File: src/rtl/rv32_mem_arbiter.sv
// Fetch/data arbiter onto one memory port: grant 1 cycle after request, rvalid 1 cycle after mem_ready_i, abort after WAIT_MAX stalled cycles.
// Requesters hold req until gnt; optional round-robin with RV32_ARB_RR_EN (default: data always beats fetch).
`timescale 1ns/1ps
module rv32_mem_arbiter #(
  parameter int unsigned WAIT_MAX = 15
) (
  input  logic        clk_i,
  input  logic        rst_i,
  input  logic        if_req_i,
  input  logic [31:0] if_addr_i,
  output logic        if_gnt_o,
  output logic        if_rvalid_o,
  output logic [31:0] if_rdata_o,
  input  logic        d_req_i,
  input  logic        d_we_i,
  input  logic [31:0] d_addr_i,
  input  logic [31:0] d_wdata_i,
  output logic        d_gnt_o,
  output logic        d_rvalid_o,
  output logic [31:0] d_rdata_o,
  output logic        mem_req_o,
  output logic        mem_we_o,
  output logic [31:0] mem_addr_o,
  output logic [31:0] mem_data_o,
  input  logic        mem_ready_i,
  input  logic [31:0] mem_data_i,
  output logic        err_o
);

  typedef enum logic [1:0] {IDLE, IF_ACC, D_ACC} state_t;

  localparam logic [7:0] WAIT_LAST = 8'(WAIT_MAX - 1);

  state_t     state, state_nxt;
  logic       armed;
  logic [7:0] wait_cnt;
  logic       pick_d;
  logic       start, done, abort;

`ifdef RV32_ARB_RR_EN
  logic last_d;
  // On a tie the requester that was not served last wins; singles go straight through.
  assign pick_d = d_req_i && (!if_req_i || !last_d);

  always_ff @(posedge clk_i or negedge rst_i) begin
    if (!rst_i) begin
      last_d <= 1'b0;
    end else if (start) begin
      last_d <= pick_d;
    end
  end
`else
  assign pick_d = d_req_i;
`endif

  always_ff @(posedge clk_i or negedge rst_i) begin
    if (!rst_i) begin
      state <= IDLE;
    end else begin
      state <= state_nxt;
    end
  end

  always_comb begin
    state_nxt = state;
    start     = 1'b0;
    done      = 1'b0;
    abort     = 1'b0;
    case (state)
      IDLE: begin
        if (armed && (if_req_i || d_req_i)) begin
          start     = 1'b1;
          state_nxt = pick_d ? D_ACC : IF_ACC;
        end
      end
      IF_ACC, D_ACC: begin
        // Ready on the final allowed cycle still completes normally.
        if (mem_ready_i) begin
          done      = 1'b1;
          state_nxt = IDLE;
        end else if (wait_cnt == WAIT_LAST) begin
          abort     = 1'b1;
          state_nxt = IDLE;
        end
      end
      default: state_nxt = IDLE;
    endcase
  end

  always_ff @(posedge clk_i or negedge rst_i) begin
    if (!rst_i) begin
      armed       <= 1'b0;
      wait_cnt    <= '0;
      if_gnt_o    <= 1'b0;
      d_gnt_o     <= 1'b0;
      if_rvalid_o <= 1'b0;
      d_rvalid_o  <= 1'b0;
      err_o       <= 1'b0;
      mem_req_o   <= 1'b0;
      mem_we_o    <= 1'b0;
      mem_addr_o  <= '0;
      mem_data_o  <= '0;
      if_rdata_o  <= '0;
      d_rdata_o   <= '0;
    end else begin
      // Arbitration is held off for one edge after reset release.
      armed       <= 1'b1;
      if_gnt_o    <= start && !pick_d;
      d_gnt_o     <= start && pick_d;
      if_rvalid_o <= done && (state == IF_ACC);
      d_rvalid_o  <= done && (state == D_ACC);
      err_o       <= abort;

      if (start) begin
        mem_req_o  <= 1'b1;
        mem_we_o   <= pick_d && d_we_i;
        mem_addr_o <= pick_d ? d_addr_i : if_addr_i;
        mem_data_o <= pick_d ? d_wdata_i : 32'h0;
        wait_cnt   <= '0;
      end else if (done || abort) begin
        mem_req_o <= 1'b0;
      end else if (state != IDLE) begin
        wait_cnt <= wait_cnt + 8'd1;
      end

      if (done && (state == IF_ACC)) begin
        if_rdata_o <= mem_data_i;
      end
      // Stores are acknowledged but leave the load data untouched.
      if (done && (state == D_ACC) && !mem_we_o) begin
        d_rdata_o <= mem_data_i;
      end
    end
  end

endmodule

File: config.mk
export PLATFORM = asap7
export DESIGN_NAME = rv32_mem_arbiter
export DESIGN_NICKNAME = d
export VERILOG_FILES = /design/src/rtl/rv32_mem_arbiter.sv
export SDC_FILE = /design/constraint.sdc
export NUM_CORES = 1
export LEC_CHECK = 0
export BUFFER_PORTS_ARGS = -buffer_cell BUFx3_ASAP7_75t_R
export CAP_MARGIN = 20
export CORE_ASPECT_RATIO = 1.4
export CORE_UTILIZATION = 35
export CORNER = TC
export CTS_CLUSTER_SIZE = 28
export DETAILED_ROUTE_END_ITERATION = 8
export PLACE_DENSITY = 0.69
export SLEW_MARGIN = 5
export SYNTH_ARGS = -nofsm -noshare
export SYNTH_HDL_FRONTEND = slang
export SYNTH_SLANG_ARGS = --single-unit
export TNS_END_PERCENT = 1
File: constraint.sdc
# times in ps, capacitances in fF
create_clock -name clk_i -period 290 [get_ports clk_i]
set_input_delay 0 -clock clk_i [delete_from_list [all_inputs] [get_ports clk_i]]
set_output_delay 0 -clock clk_i [all_outputs]
set_load 10 [all_outputs]
==> results of run 1 <==
[cells by family after synthesis]
group,count (synthesis),share of synthesized area
adders and majority gates,1,0.00134
other,1,0.000446
and+or+nand+nor,132,0.121
DFF,146,0.564
xor gates and xnor gates,2,0.00327
buffers and inverters,216,0.111
AOI/OAI and AO/OA,178,0.199
[worst max-delay path: stages (launching register included)]
cell and delay (ps):
DFFASRHQNx1_ASAP7_75t_R 83, BUFx3_ASAP7_75t_R 34, XOR2x2_ASAP7_75t_R 36, NAND3x1_ASAP7_75t_R 44
AND5x1_ASAP7_75t_R 50, AO21x1_ASAP7_75t_R 18
[path summary, 6_finish.rpt]
check,startpoint,endpoint,slack [ps],depth (start not counted)
hold reg to reg,mem_addr_o[28],mem_addr_o[28],58,1
setup reg to reg,state[1],wait_cnt[5],6,5
max in group asynchronous,rst_i,d_rdata_o[5],206,5
min in group asynchronous,rst_i,armed,10,6
setup / recovery,state[1],wait_cnt[5],6,5
hold / removal,if_addr_i[3],mem_addr_o[3],-48,4
[per-layer routing]
layer	vias to the layer above	global-route usage	share of wire	wire (um)
M1	3885	-	-	-
M4	143	0.0437	0.11	339
M2	5380	0.176	0.32	996
M5	0	0.0350	0.046	143
M3	774	0.183	0.53	1660
M6	0	0	0	0
M7	-	0	0	0
[registers in the layout, summed over array words and instances, names as in the netlist]
signal	cells
armed	1
d_gnt_o	1
if_gnt_o	1
if_rdata_o	32
mem_req_o	1
mem_data_o	32
wait_cnt	8
err_o	1
mem_we_o	1
d_rdata_o	32
state	2
d_rvalid_o	1
if_rvalid_o	1
mem_addr_o	32
[final cells by class]
type	count	area [um^2]
fill	1197	101
timing repair buffer	833	65.6
sequential	146	55.3
multi-input combinational	313	31.9
inverter	180	7.90
tie	147	6.43
clock buffer	25	4.78
tap	146	4.26
clock inverter	6	0.481
[power breakdown]
part,internal (mW),switching (mW)
combinational,0.717,1.20
sequential,0.847,0.158
clock,0.345,0.236
[stage by stage]
step,setup TNS (ps),utilization
floorplan,0,-
global placement,0,0.472
detailed placement,0,0.472
CTS,0,0.557
global route,-0.0160,0.636
finish,0,0.636
[placed cells by master (no fill, tap or decap), drive strengths merged]
master and n:
AOI21 33, NAND2 36, AO21 66, AOI22 2
AO22 36, OR2 1, INV 186, OAI21 1
OR4 2, AO221 1, AO31 1, AND5 1
OR3 5, NAND3 3, TIEHI 147, NOR2 67
OR5 1, DFFASRHQN 146, AND2 7, AND4 3
BUF 858, AO32 2, AND3 6, MAJ 1
XOR2 2, OA211 33, OA21 3
[repair_timing]
action / 4_1_cts / 5_1_grt
hold endpoints to repair: 193 / 143
endpoints found under the setup margin: 0 / 22
resized for setup: 0 / 3
hold buffers: 250 / 301
==> results.sh, run 1 <==
export IMPL_postSynth_asyncResetShare=1.00
export IMPL_via_per_inst=5.67
export IMPL_htree_levels=4
export IMPL_critical_path_arrival_ps=354
export IMPL_count_of_distinct_cell_types_in_the_synthesized_netlist=28
export IMPL_ant_nets=0
export IMPL_chipHeight_um=21.8
export IMPL_worst_slew_margin_rel=0.300
export IMPL_maxCapViolCount=0
export IMPL_finalClockSkew_ps=5.12
export IMPL_layout_drive_gt1_share=0.555
export IMPL_io_pins=269
export IMPL_stdcell_count=1796
export IMPL_ys_dominant_reg_cell="DFFASRHQNx1_ASAP7_75t_R"
export IMPL_hold_violations=2
export IMPL_hold_slack_ps=-47.5
export IMPL_ctsRootBufferMaster="BUFx4_ASAP7_75t_R"
export IMPL_minimum_setup_slack_after_placement_ps=14.6
export IMPL_clock_sinks=146
export IMPL_setup_slack_ps=5.89
export IMPL_number_of_warnings_printed_during_yosys_synthesis=1
export IMPL_violations_in_the_final_reports="negative hold slack"
export IMPL_area_growth_syn_to_layout_pct=80.1
export IMPL_layout_net_count=1772
export IMPL_synth_top_area_cell="DFFASRHQNx1_ASAP7_75t_R"
export IMPL_yosys_area_top_type_share=0.564
export IMPL_grt_first_pass_wirelength_um=4060
export IMPL_grt_max_degree=52
export IMPL_wl_per_cell_um=1.75
export IMPL_die_width_um=16.2
export IMPL_routed_via_count=10200
export IMPL_worst_ep_required_time_ps=360
export IMPL_power_density_nw_per_um2=19800
export IMPL_detail_route_iter0_violations=210
export IMPL_critical_path_sink_type="register"
export IMPL_grt_util_all_layers=0.0891
export IMPL_path_max_fanout=6
export IMPL_power_total_mw=3.51
export IMPL_firstDrtPassIters=4
export IMPL_min_period_ps=284
export IMPL_postCtsSetupRepairBufs=0
export IMPL_max_vdd_ir_drop_mv=6.35
export IMPL_synth_top_cells_by_count="INVx1_ASAP7_75t_R, DFFASRHQNx1_ASAP7_75t_R, NOR2x1_ASAP7_75t_R, AO21x1_ASAP7_75t_R"
export IMPL_total_standard_cell_area_after_synthesis_um2=98.1
export IMPL_post_synth_top_count_cell="INVx1_ASAP7_75t_R"
export IMPL_grt_pass1_vias=8361
export IMPL_ys_seq_area_frac=0.564
export IMPL_cts_tree="done"
export IMPL_dpl_hpwl_um=1690
export IMPL_grt_setup_unrepaired="true"
export IMPL_synth_seq_cells=146
export IMPL_rows=73
export IMPL_globalplace_congestion=0.549
export IMPL_cell_area_reported_after_detailed_placement_um2=131
export IMPL_max_freq_mhz=3520
export IMPL_critical_path_startpoint_type="register"
export IMPL_buffer_ports_inserted=268
export IMPL_design_area_um2=177
export IMPL_report_final_slew_viol_count=0
export IMPL_outcome="complete, but fails checks"
export IMPL_critPathKind="register to register"
export IMPL_cts_buffers=17
export IMPL_clkTransAtPathRegs_ps=15
export IMPL_syn_inst=676
export IMPL_finalWirelength_um=3140
export IMPL_detail_route_drc_violations=0
export IMPL_antennaDiodeCount=0
export IMPL_timing_final_crit_share=0.980
export IMPL_hold_path_class="input port to register"
export IMPL_post_synth_main_area_contributors="DFFASRHQNx1_ASAP7_75t_R, INVx1_ASAP7_75t_R, NOR2x1_ASAP7_75t_R"
export IMPL_floorplan_die_area_um2=352
export IMPL_grt_overflow_total=0
export IMPL_syn_mean_instance_area_um2=0.145
export IMPL_core_um2=278
export IMPL_clk_path_buf_depth=2
export IMPL_leakage_nw=132
export IMPL_tightest_slew_ps=224
export IMPL_place_detailed_instances=1214
export IMPL_floorplan_initialDensity=0.353
export IMPL_clock_latency_ps=86
export IMPL_timing_final_setup_violations=0
(Power assumes the default switching activity.)
==> run 2, diff against run 1 <==
--- a/config.mk
+++ b/config.mk
@@ -7,7 +7,7 @@
 export LEC_CHECK = 0
 export BUFFER_PORTS_ARGS = -buffer_cell BUFx3_ASAP7_75t_R
 export CAP_MARGIN = 20
-export CORE_ASPECT_RATIO = 1.4
+export CORE_ASPECT_RATIO = 1.75
 export CORE_UTILIZATION = 35
 export CORNER = TC
 export CTS_CLUSTER_SIZE = 28
==> constraint.sdc (replaced) <==
# times in ps, capacitances in fF
create_clock -name clk_i -period 290 [get_ports clk_i]
set_input_delay 14.5 -clock clk_i [delete_from_list [all_inputs] [get_ports clk_i]]
set_output_delay 14.5 -clock clk_i [all_outputs]
set_load 10 [all_outputs]
==> run 2 against run 1 <==
Against the previous run:
- the run still ends with negative hold slack unresolved
- sequential share of layout area increased by 2.1 points
- total power increased by 3.3%
- via count decreased by 11%
- cell area decreased by 6.4%
- non-clock buffer count decreased by 185
- sequential cell count unchanged
- cell count decreased by 9.4%
- count of clock-buffer cells in the layout decreased by 3
- combinational power about the same
- critical endpoint is now mem_addr_o[30]
==> results.sh, run 2 (synthesis gave the netlist of run 1 again) <==
export IMPL_timing_final_setup_violations=0
export IMPL_ctsRootBufferMaster="BUFx8_ASAP7_75t_R"
export IMPL_ant_nets=0
export IMPL_globalplace_congestion=0.579
export IMPL_regToRegSetupSlack_ps=6
export IMPL_place_detailed_instances=1234
export IMPL_io_pins=269
export IMPL_cts_tree="done"
export IMPL_rows=81
export IMPL_grt_max_degree=44
export IMPL_max_vdd_ir_drop_mv=8.83
export IMPL_cell_area_reported_after_detailed_placement_um2=132
export IMPL_wl_per_cell_um=1.68
export IMPL_area_of_combinational_cells_with_multiple_inputs_um2=31.9
export IMPL_clock_latency_ps=78
export IMPL_highest_cell_delay_on_the_worst_timing_path_ps=73
export IMPL_power_density_nw_per_um2=21900
export IMPL_num_fill_cells=1273
export IMPL_htree_levels=4
export IMPL_critPathKind="register to register"
export IMPL_most_common_library_cell_in_the_layout_ignoring_fill_and_taps="BUFx2_ASAP7_75t_R"
export IMPL_minimum_setup_slack_after_placement_ps=24.2
export IMPL_layout_drive_gt1_share=0.498
export IMPL_tightest_slew_ps=211
export IMPL_finalClockSkew_ps=5.18
export IMPL_grt_util_all_layers=0.0913
export IMPL_crit_path_frequent_cell="BUFx2_ASAP7_75t_R"
export IMPL_critical_path_arrival_ps=342
export IMPL_path_max_fanout=19
export IMPL_critical_path_startpoint_type="register"
export IMPL_postCtsSetupRepairBufs=0
export IMPL_critical_path_startpoint="state[1]"
export IMPL_floorplan_initialDensity=0.357
export IMPL_timing_final_crit_share=0.979
export IMPL_grt_overflow_total=0
export IMPL_layout_net_count=1587
export IMPL_setup_slack_ps=6.14
export IMPL_cts_buffers=17
export IMPL_firstDrtPassIters=4
export IMPL_report_final_slew_viol_count=0
export IMPL_via_per_inst=5.59
export IMPL_grt_pass1_vias=8483
export IMPL_worst_slew_margin_rel=0.340
export IMPL_area_growth_syn_to_layout_pct=68.6
export IMPL_design_area_um2=165
export IMPL_hold_slack_ps=-0.285
export IMPL_clk_path_buf_depth=2
export IMPL_min_period_ps=284
export IMPL_cp_cell_sequence="NAND2x1 > NOR2x1 > BUFx6f > OA211x2 > BUFx2 > AOI21x1 > BUFx2"
export IMPL_routed_via_count=9100
export IMPL_detail_route_drc_violations=0
export IMPL_hold_violations=2
export IMPL_timing_rr_start="state[1]"
export IMPL_grt_first_pass_wirelength_um=4130
export IMPL_max_freq_mhz=3520
export IMPL_final_setup_tns_ps=0
export IMPL_dpl_hpwl_um=1780
export IMPL_outcome="complete, but fails checks"
export IMPL_reg2reg_to="mem_addr_o[30]"
export IMPL_finalWirelength_um=2730
export IMPL_leakage_nw=124
export IMPL_clkTransAtPathRegs_ps=13
export IMPL_most_frequent_cells_in_the_layout="BUFx2_ASAP7_75t_R, BUFx3_ASAP7_75t_R, INVx1_ASAP7_75t_R, TIEHIx1_ASAP7_75t_R, DFFASRHQNx1_ASAP7_75t_R"
export IMPL_antennaDiodeCount=0
export IMPL_stdcell_count=1628
export IMPL_buffer_ports_inserted=268
export IMPL_power_total_mw=3.62
export IMPL_violations_in_the_final_reports="negative hold slack"
export IMPL_worst_setup_path_endpoint="mem_addr_o[30]"
export IMPL_die_width_um=14.7
export IMPL_critical_path_sink_type="register"
export IMPL_timing_critical_path_slowest_stage_cell="DFFASRHQNx1_ASAP7_75t_R"
export IMPL_core_um2=275
export IMPL_chipHeight_um=24.2
export IMPL_worst_r2r_cell_count=7
export IMPL_grt_setup_unrepaired="true"
export IMPL_hold_path_class="input port to register"
export IMPL_clock_sinks=146
export IMPL_ff_latch_area_um2=55.3
export IMPL_detail_route_iter0_violations=139
export IMPL_maxCapViolCount=0
export IMPL_floorplan_die_area_um2=354
export IMPL_worst_ep_required_time_ps=348
## run 2: cell types whose count changed in the layout (fill, tap and decap cells not counted), sizes merged
| cell | previous run | this run |
|---|---|---|
| BUF | 858 | 670 |
| INV | 186 | 190 |
## run 2: cell type report
class / count / area share
flip-flops and latches: 146 / 0.335
repair buffers: 648 / 0.315
multi-input cells: 313 / 0.193
inverters: 180 / 0.0477
tie cells: 147 / 0.0389
clock buffers: 22 / 0.0371
well taps: 162 / 0.0286
clock inverters: 10 / 0.00538
## run 2: routing by layer
metal	vias up	track usage	wire length, um
M3	613	0.191	1400
M5	0	0.0407	149
M4	146	0.0453	302
M2	4825	0.171	879
M6	0	0	0
M7	-	0	0
M1	3516	-	-
## run 2: per-stage QoR
| stage | util | hold slack [ps] |
|---|---|---|
| 2_1_floorplan | - | -6.66 |
| 3_3_place_gp | 0.479 | 36.4 |
| 3_5_place_dp | 0.479 | 36.5 |
| 4_1_cts | 0.573 | -30.5 |
| 5_1_grt | 0.601 | 0.854 |
| 6_report | 0.601 | -0.285 |
## run 2: worst min-delay path by stage
stage / cells after the start / slack, ps / end / start
2_1_floorplan: 0 / -7 / armed / rst_i
3_3_place_gp: 2 / 36 / mem_data_o[4] / d_wdata_i[4]
3_5_place_dp: 1 / 36 / mem_data_o[20] / rst_i
4_1_cts: 4 / -30 / mem_addr_o[19] / d_addr_i[19]
5_1_grt: 4 / 0.9 / state[0] / if_req_i
6_report: 4 / -0.3 / state[0] / if_req_i
## run 2: repair_timing
item,in CTS,in global routing
gates resized for setup,0,2
endpoints found under the hold margin,181,28
endpoints found under the setup margin,0,8
hold buffers,256,106
## run 2: critical path, delay by kind of cell (launching register included)
kind	cells	cell delay, ps
buffers and inverters	3	72
AOI/OAI and AO/OA	2	53
DFF	1	73
and+or+nand+nor	2	58
## run 2: report_power, final
part           internal (mW)  leakage [nW]  switching (mW)
Sequential             0.849          25.0           0.152
Clock                  0.460          10.6           0.276
Combinational          0.703          88.2            1.18
==> run 3, diff against run 2 <==
--- a/config.mk
+++ b/config.mk
@@ -12,6 +12,7 @@
 export CORNER = TC
 export CTS_CLUSTER_SIZE = 28
 export DETAILED_ROUTE_END_ITERATION = 8
+export MAX_ROUTING_LAYER = M5
 export PLACE_DENSITY = 0.69
 export SLEW_MARGIN = 5
 export SYNTH_ARGS = -nofsm -noshare
==> run 3 against run 2 <==
Against the previous run:
- the flow now finishes without violations
- cell count stayed put
- register-to-register slack about the same
- combinational power about the same
- setup slack about the same
- die area unchanged
- hold slack improved by 4.9 ps
- critical path type unchanged
==> results.sh, run 3 (synthesis gave the netlist of run 1 again) <==
export IMPL_buffer_ports_inserted=268
export IMPL_grt_util_all_layers=0.120
export IMPL_area_growth_syn_to_layout_pct=69.2
export IMPL_layout_drive_gt1_share=0.498
export IMPL_clkTransAtPathRegs_ps=12
export IMPL_grt_pass1_vias=8401
export IMPL_hold_violations=0
export IMPL_path_max_fanout=35
export IMPL_worstPathBufferInverterCount=3
export IMPL_worst_setup_path_endpoint="d_rdata_o[18]"
export IMPL_setup_slack_ps=6.15
export IMPL_worst_slew_margin_rel=0.322
export IMPL_htree_levels=4
export IMPL_power_total_mw=3.65
export IMPL_detail_route_iter0_violations=149
export IMPL_clock_sinks=146
export IMPL_minimum_setup_slack_after_placement_ps=24.2
export IMPL_maxCapViolCount=0
export IMPL_die_width_um=14.7
export IMPL_leakage_nw=124
export IMPL_critical_path_sink_type="register"
export IMPL_most_frequent_cells_in_the_layout="BUFx2_ASAP7_75t_R, BUFx3_ASAP7_75t_R, INVx1_ASAP7_75t_R, TIEHIx1_ASAP7_75t_R, DFFASRHQNx1_ASAP7_75t_R"
export IMPL_timing_final_crit_share=0.979
export IMPL_reg2reg_to="d_rdata_o[18]"
export IMPL_floorplan_initialDensity=0.357
export IMPL_antennaDiodeCount=0
export IMPL_report_final_slew_viol_count=0
export IMPL_dpl_hpwl_um=1790
export IMPL_cts_buffers=17
export IMPL_cell_area_reported_after_detailed_placement_um2=132
export IMPL_postCtsSetupRepairBufs=0
export IMPL_power_density_nw_per_um2=22000
export IMPL_floorplan_die_area_um2=354
export IMPL_tightest_slew_ps=217
export IMPL_regToRegSetupSlack_ps=6
export IMPL_min_period_ps=284
export IMPL_max_vdd_ir_drop_mv=8.82
export IMPL_chipHeight_um=24.2
export IMPL_detail_route_drc_violations=0
export IMPL_worst_r2r_cell_count=7
export IMPL_critical_path_startpoint_type="register"
export IMPL_hold_path_class="input port to register"
export IMPL_clk_path_buf_depth=2
export IMPL_timing_rr_start="state[1]"
export IMPL_final_core_util=0.603
export IMPL_timing_critical_path_slowest_stage_cell="DFFASRHQNx1_ASAP7_75t_R"
export IMPL_finalClockSkew_ps=5.15
export IMPL_critical_path_cell_count=7
export IMPL_cts_tree="done"
export IMPL_critPathKind="register to register"
export IMPL_via_per_inst=5.53
export IMPL_layout_net_count=1587
export IMPL_ant_nets=0
export IMPL_firstDrtPassIters=4
export IMPL_design_area_um2=166
export IMPL_finalWirelength_um=2680
export IMPL_wl_per_cell_um=1.65
export IMPL_ctsRootBufferMaster="BUFx8_ASAP7_75t_R"
export IMPL_final_setup_tns_ps=0
export IMPL_globalplace_congestion=0.653
export IMPL_grt_setup_unrepaired="true"
export IMPL_most_common_library_cell_in_the_layout_ignoring_fill_and_taps="BUFx2_ASAP7_75t_R"
export IMPL_core_um2=275
export IMPL_grt_first_pass_wirelength_um=4130
export IMPL_worst_ep_required_time_ps=359
export IMPL_critical_path_arrival_ps=353
export IMPL_cpLargestDelayFamily="simple AND/OR/NAND/NOR gates"
export IMPL_outcome="finished clean"
export IMPL_grt_max_degree=44
export IMPL_io_pins=269
export IMPL_grt_overflow_total=0
export IMPL_highest_cell_delay_on_the_worst_timing_path_ps=73
export IMPL_critical_path_startpoint="state[1]"
export IMPL_clock_latency_ps=78
export IMPL_cp_cell_sequence="INVx1 > AND3x1 > AND2x2 > BUFx6f > NOR2x1 > AO21x1 > BUFx2"
export IMPL_rows=81
export IMPL_routed_via_count=9000
export IMPL_max_freq_mhz=3520
export IMPL_timing_final_setup_violations=0
## run 3: metrics by stage
step | hold WS, ps | cells
final | 4.66 | 1628
after detailed placement | 36.6 | 1233
after global placement | 36.4 | 1233
after global routing | 0.983 | 1628
after CTS | -30.1 | 1521
after floorplan | -6.66 | 822
## run 3: report_power, final
| group | internal (mW) | switching, mW |
|---|---|---|
| combinational | 0.699 | 1.18 |
| clock | 0.494 | 0.275 |
| sequential | 0.849 | 0.151 |
| total | 2.04 | 1.61 |
## run 3: worst reg2reg max path, stage by stage, from the launching register on
cell	delay, ps
DFFASRHQNx1_ASAP7_75t_R	73
INVx1_ASAP7_75t_R	28
AND3x1_ASAP7_75t_R	34
AND2x2_ASAP7_75t_R	27
BUFx6f_ASAP7_75t_R	32
NOR2x1_ASAP7_75t_R	38
AO21x1_ASAP7_75t_R	25
BUFx2_ASAP7_75t_R	20
## run 3: metal layers
layer  vias to the layer above  global-route usage  wire length (um)  part of all wire
M1                        3516                   -                 -                 -
M2                        4757               0.174               852              0.32
M3                         583               0.194              1380              0.52
M4                         144              0.0437               307              0.11
M5                           0              0.0372               135             0.050
M6                           0                   -                 0                 0
M7                           -                   -                 0                 0
## run 3: how the worst min path moves through the flow
stage                        start  cells after the start  slack (ps)             end
global placement     d_wdata_i[16]                      2          36  mem_data_o[16]
floorplan                    rst_i                      0          -7           armed
detailed placement   d_wdata_i[16]                      2          37  mem_data_o[16]
global route         d_wdata_i[22]                      5           1  mem_data_o[22]
CTS                    d_addr_i[7]                      4         -30   mem_addr_o[7]
finish              mem_data_i[10]                      4           5  if_rdata_o[10]
## run 3: cell type report
| type | instances | area (um^2) |
|---|---|---|
| Clock inverter | 8 | 0.948 |
| Sequential cell | 146 | 55.3 |
| Timing Repair Buffer | 648 | 52.1 |
| Multi-Input combinational cell | 313 | 31.9 |
| Inverter | 180 | 7.89 |
| Fill cell | 1268 | 109 |
| Tie cell | 147 | 6.43 |
| Clock buffer | 24 | 6.65 |
| Tap cell | 162 | 4.72 |
## run 3: timing repair
item / CTS / global route
gates resized for setup: 0 / 1
setup endpoints to repair: 0 / 21
hold buffers: 256 / 107
endpoints found under the hold margin: 181 / 30
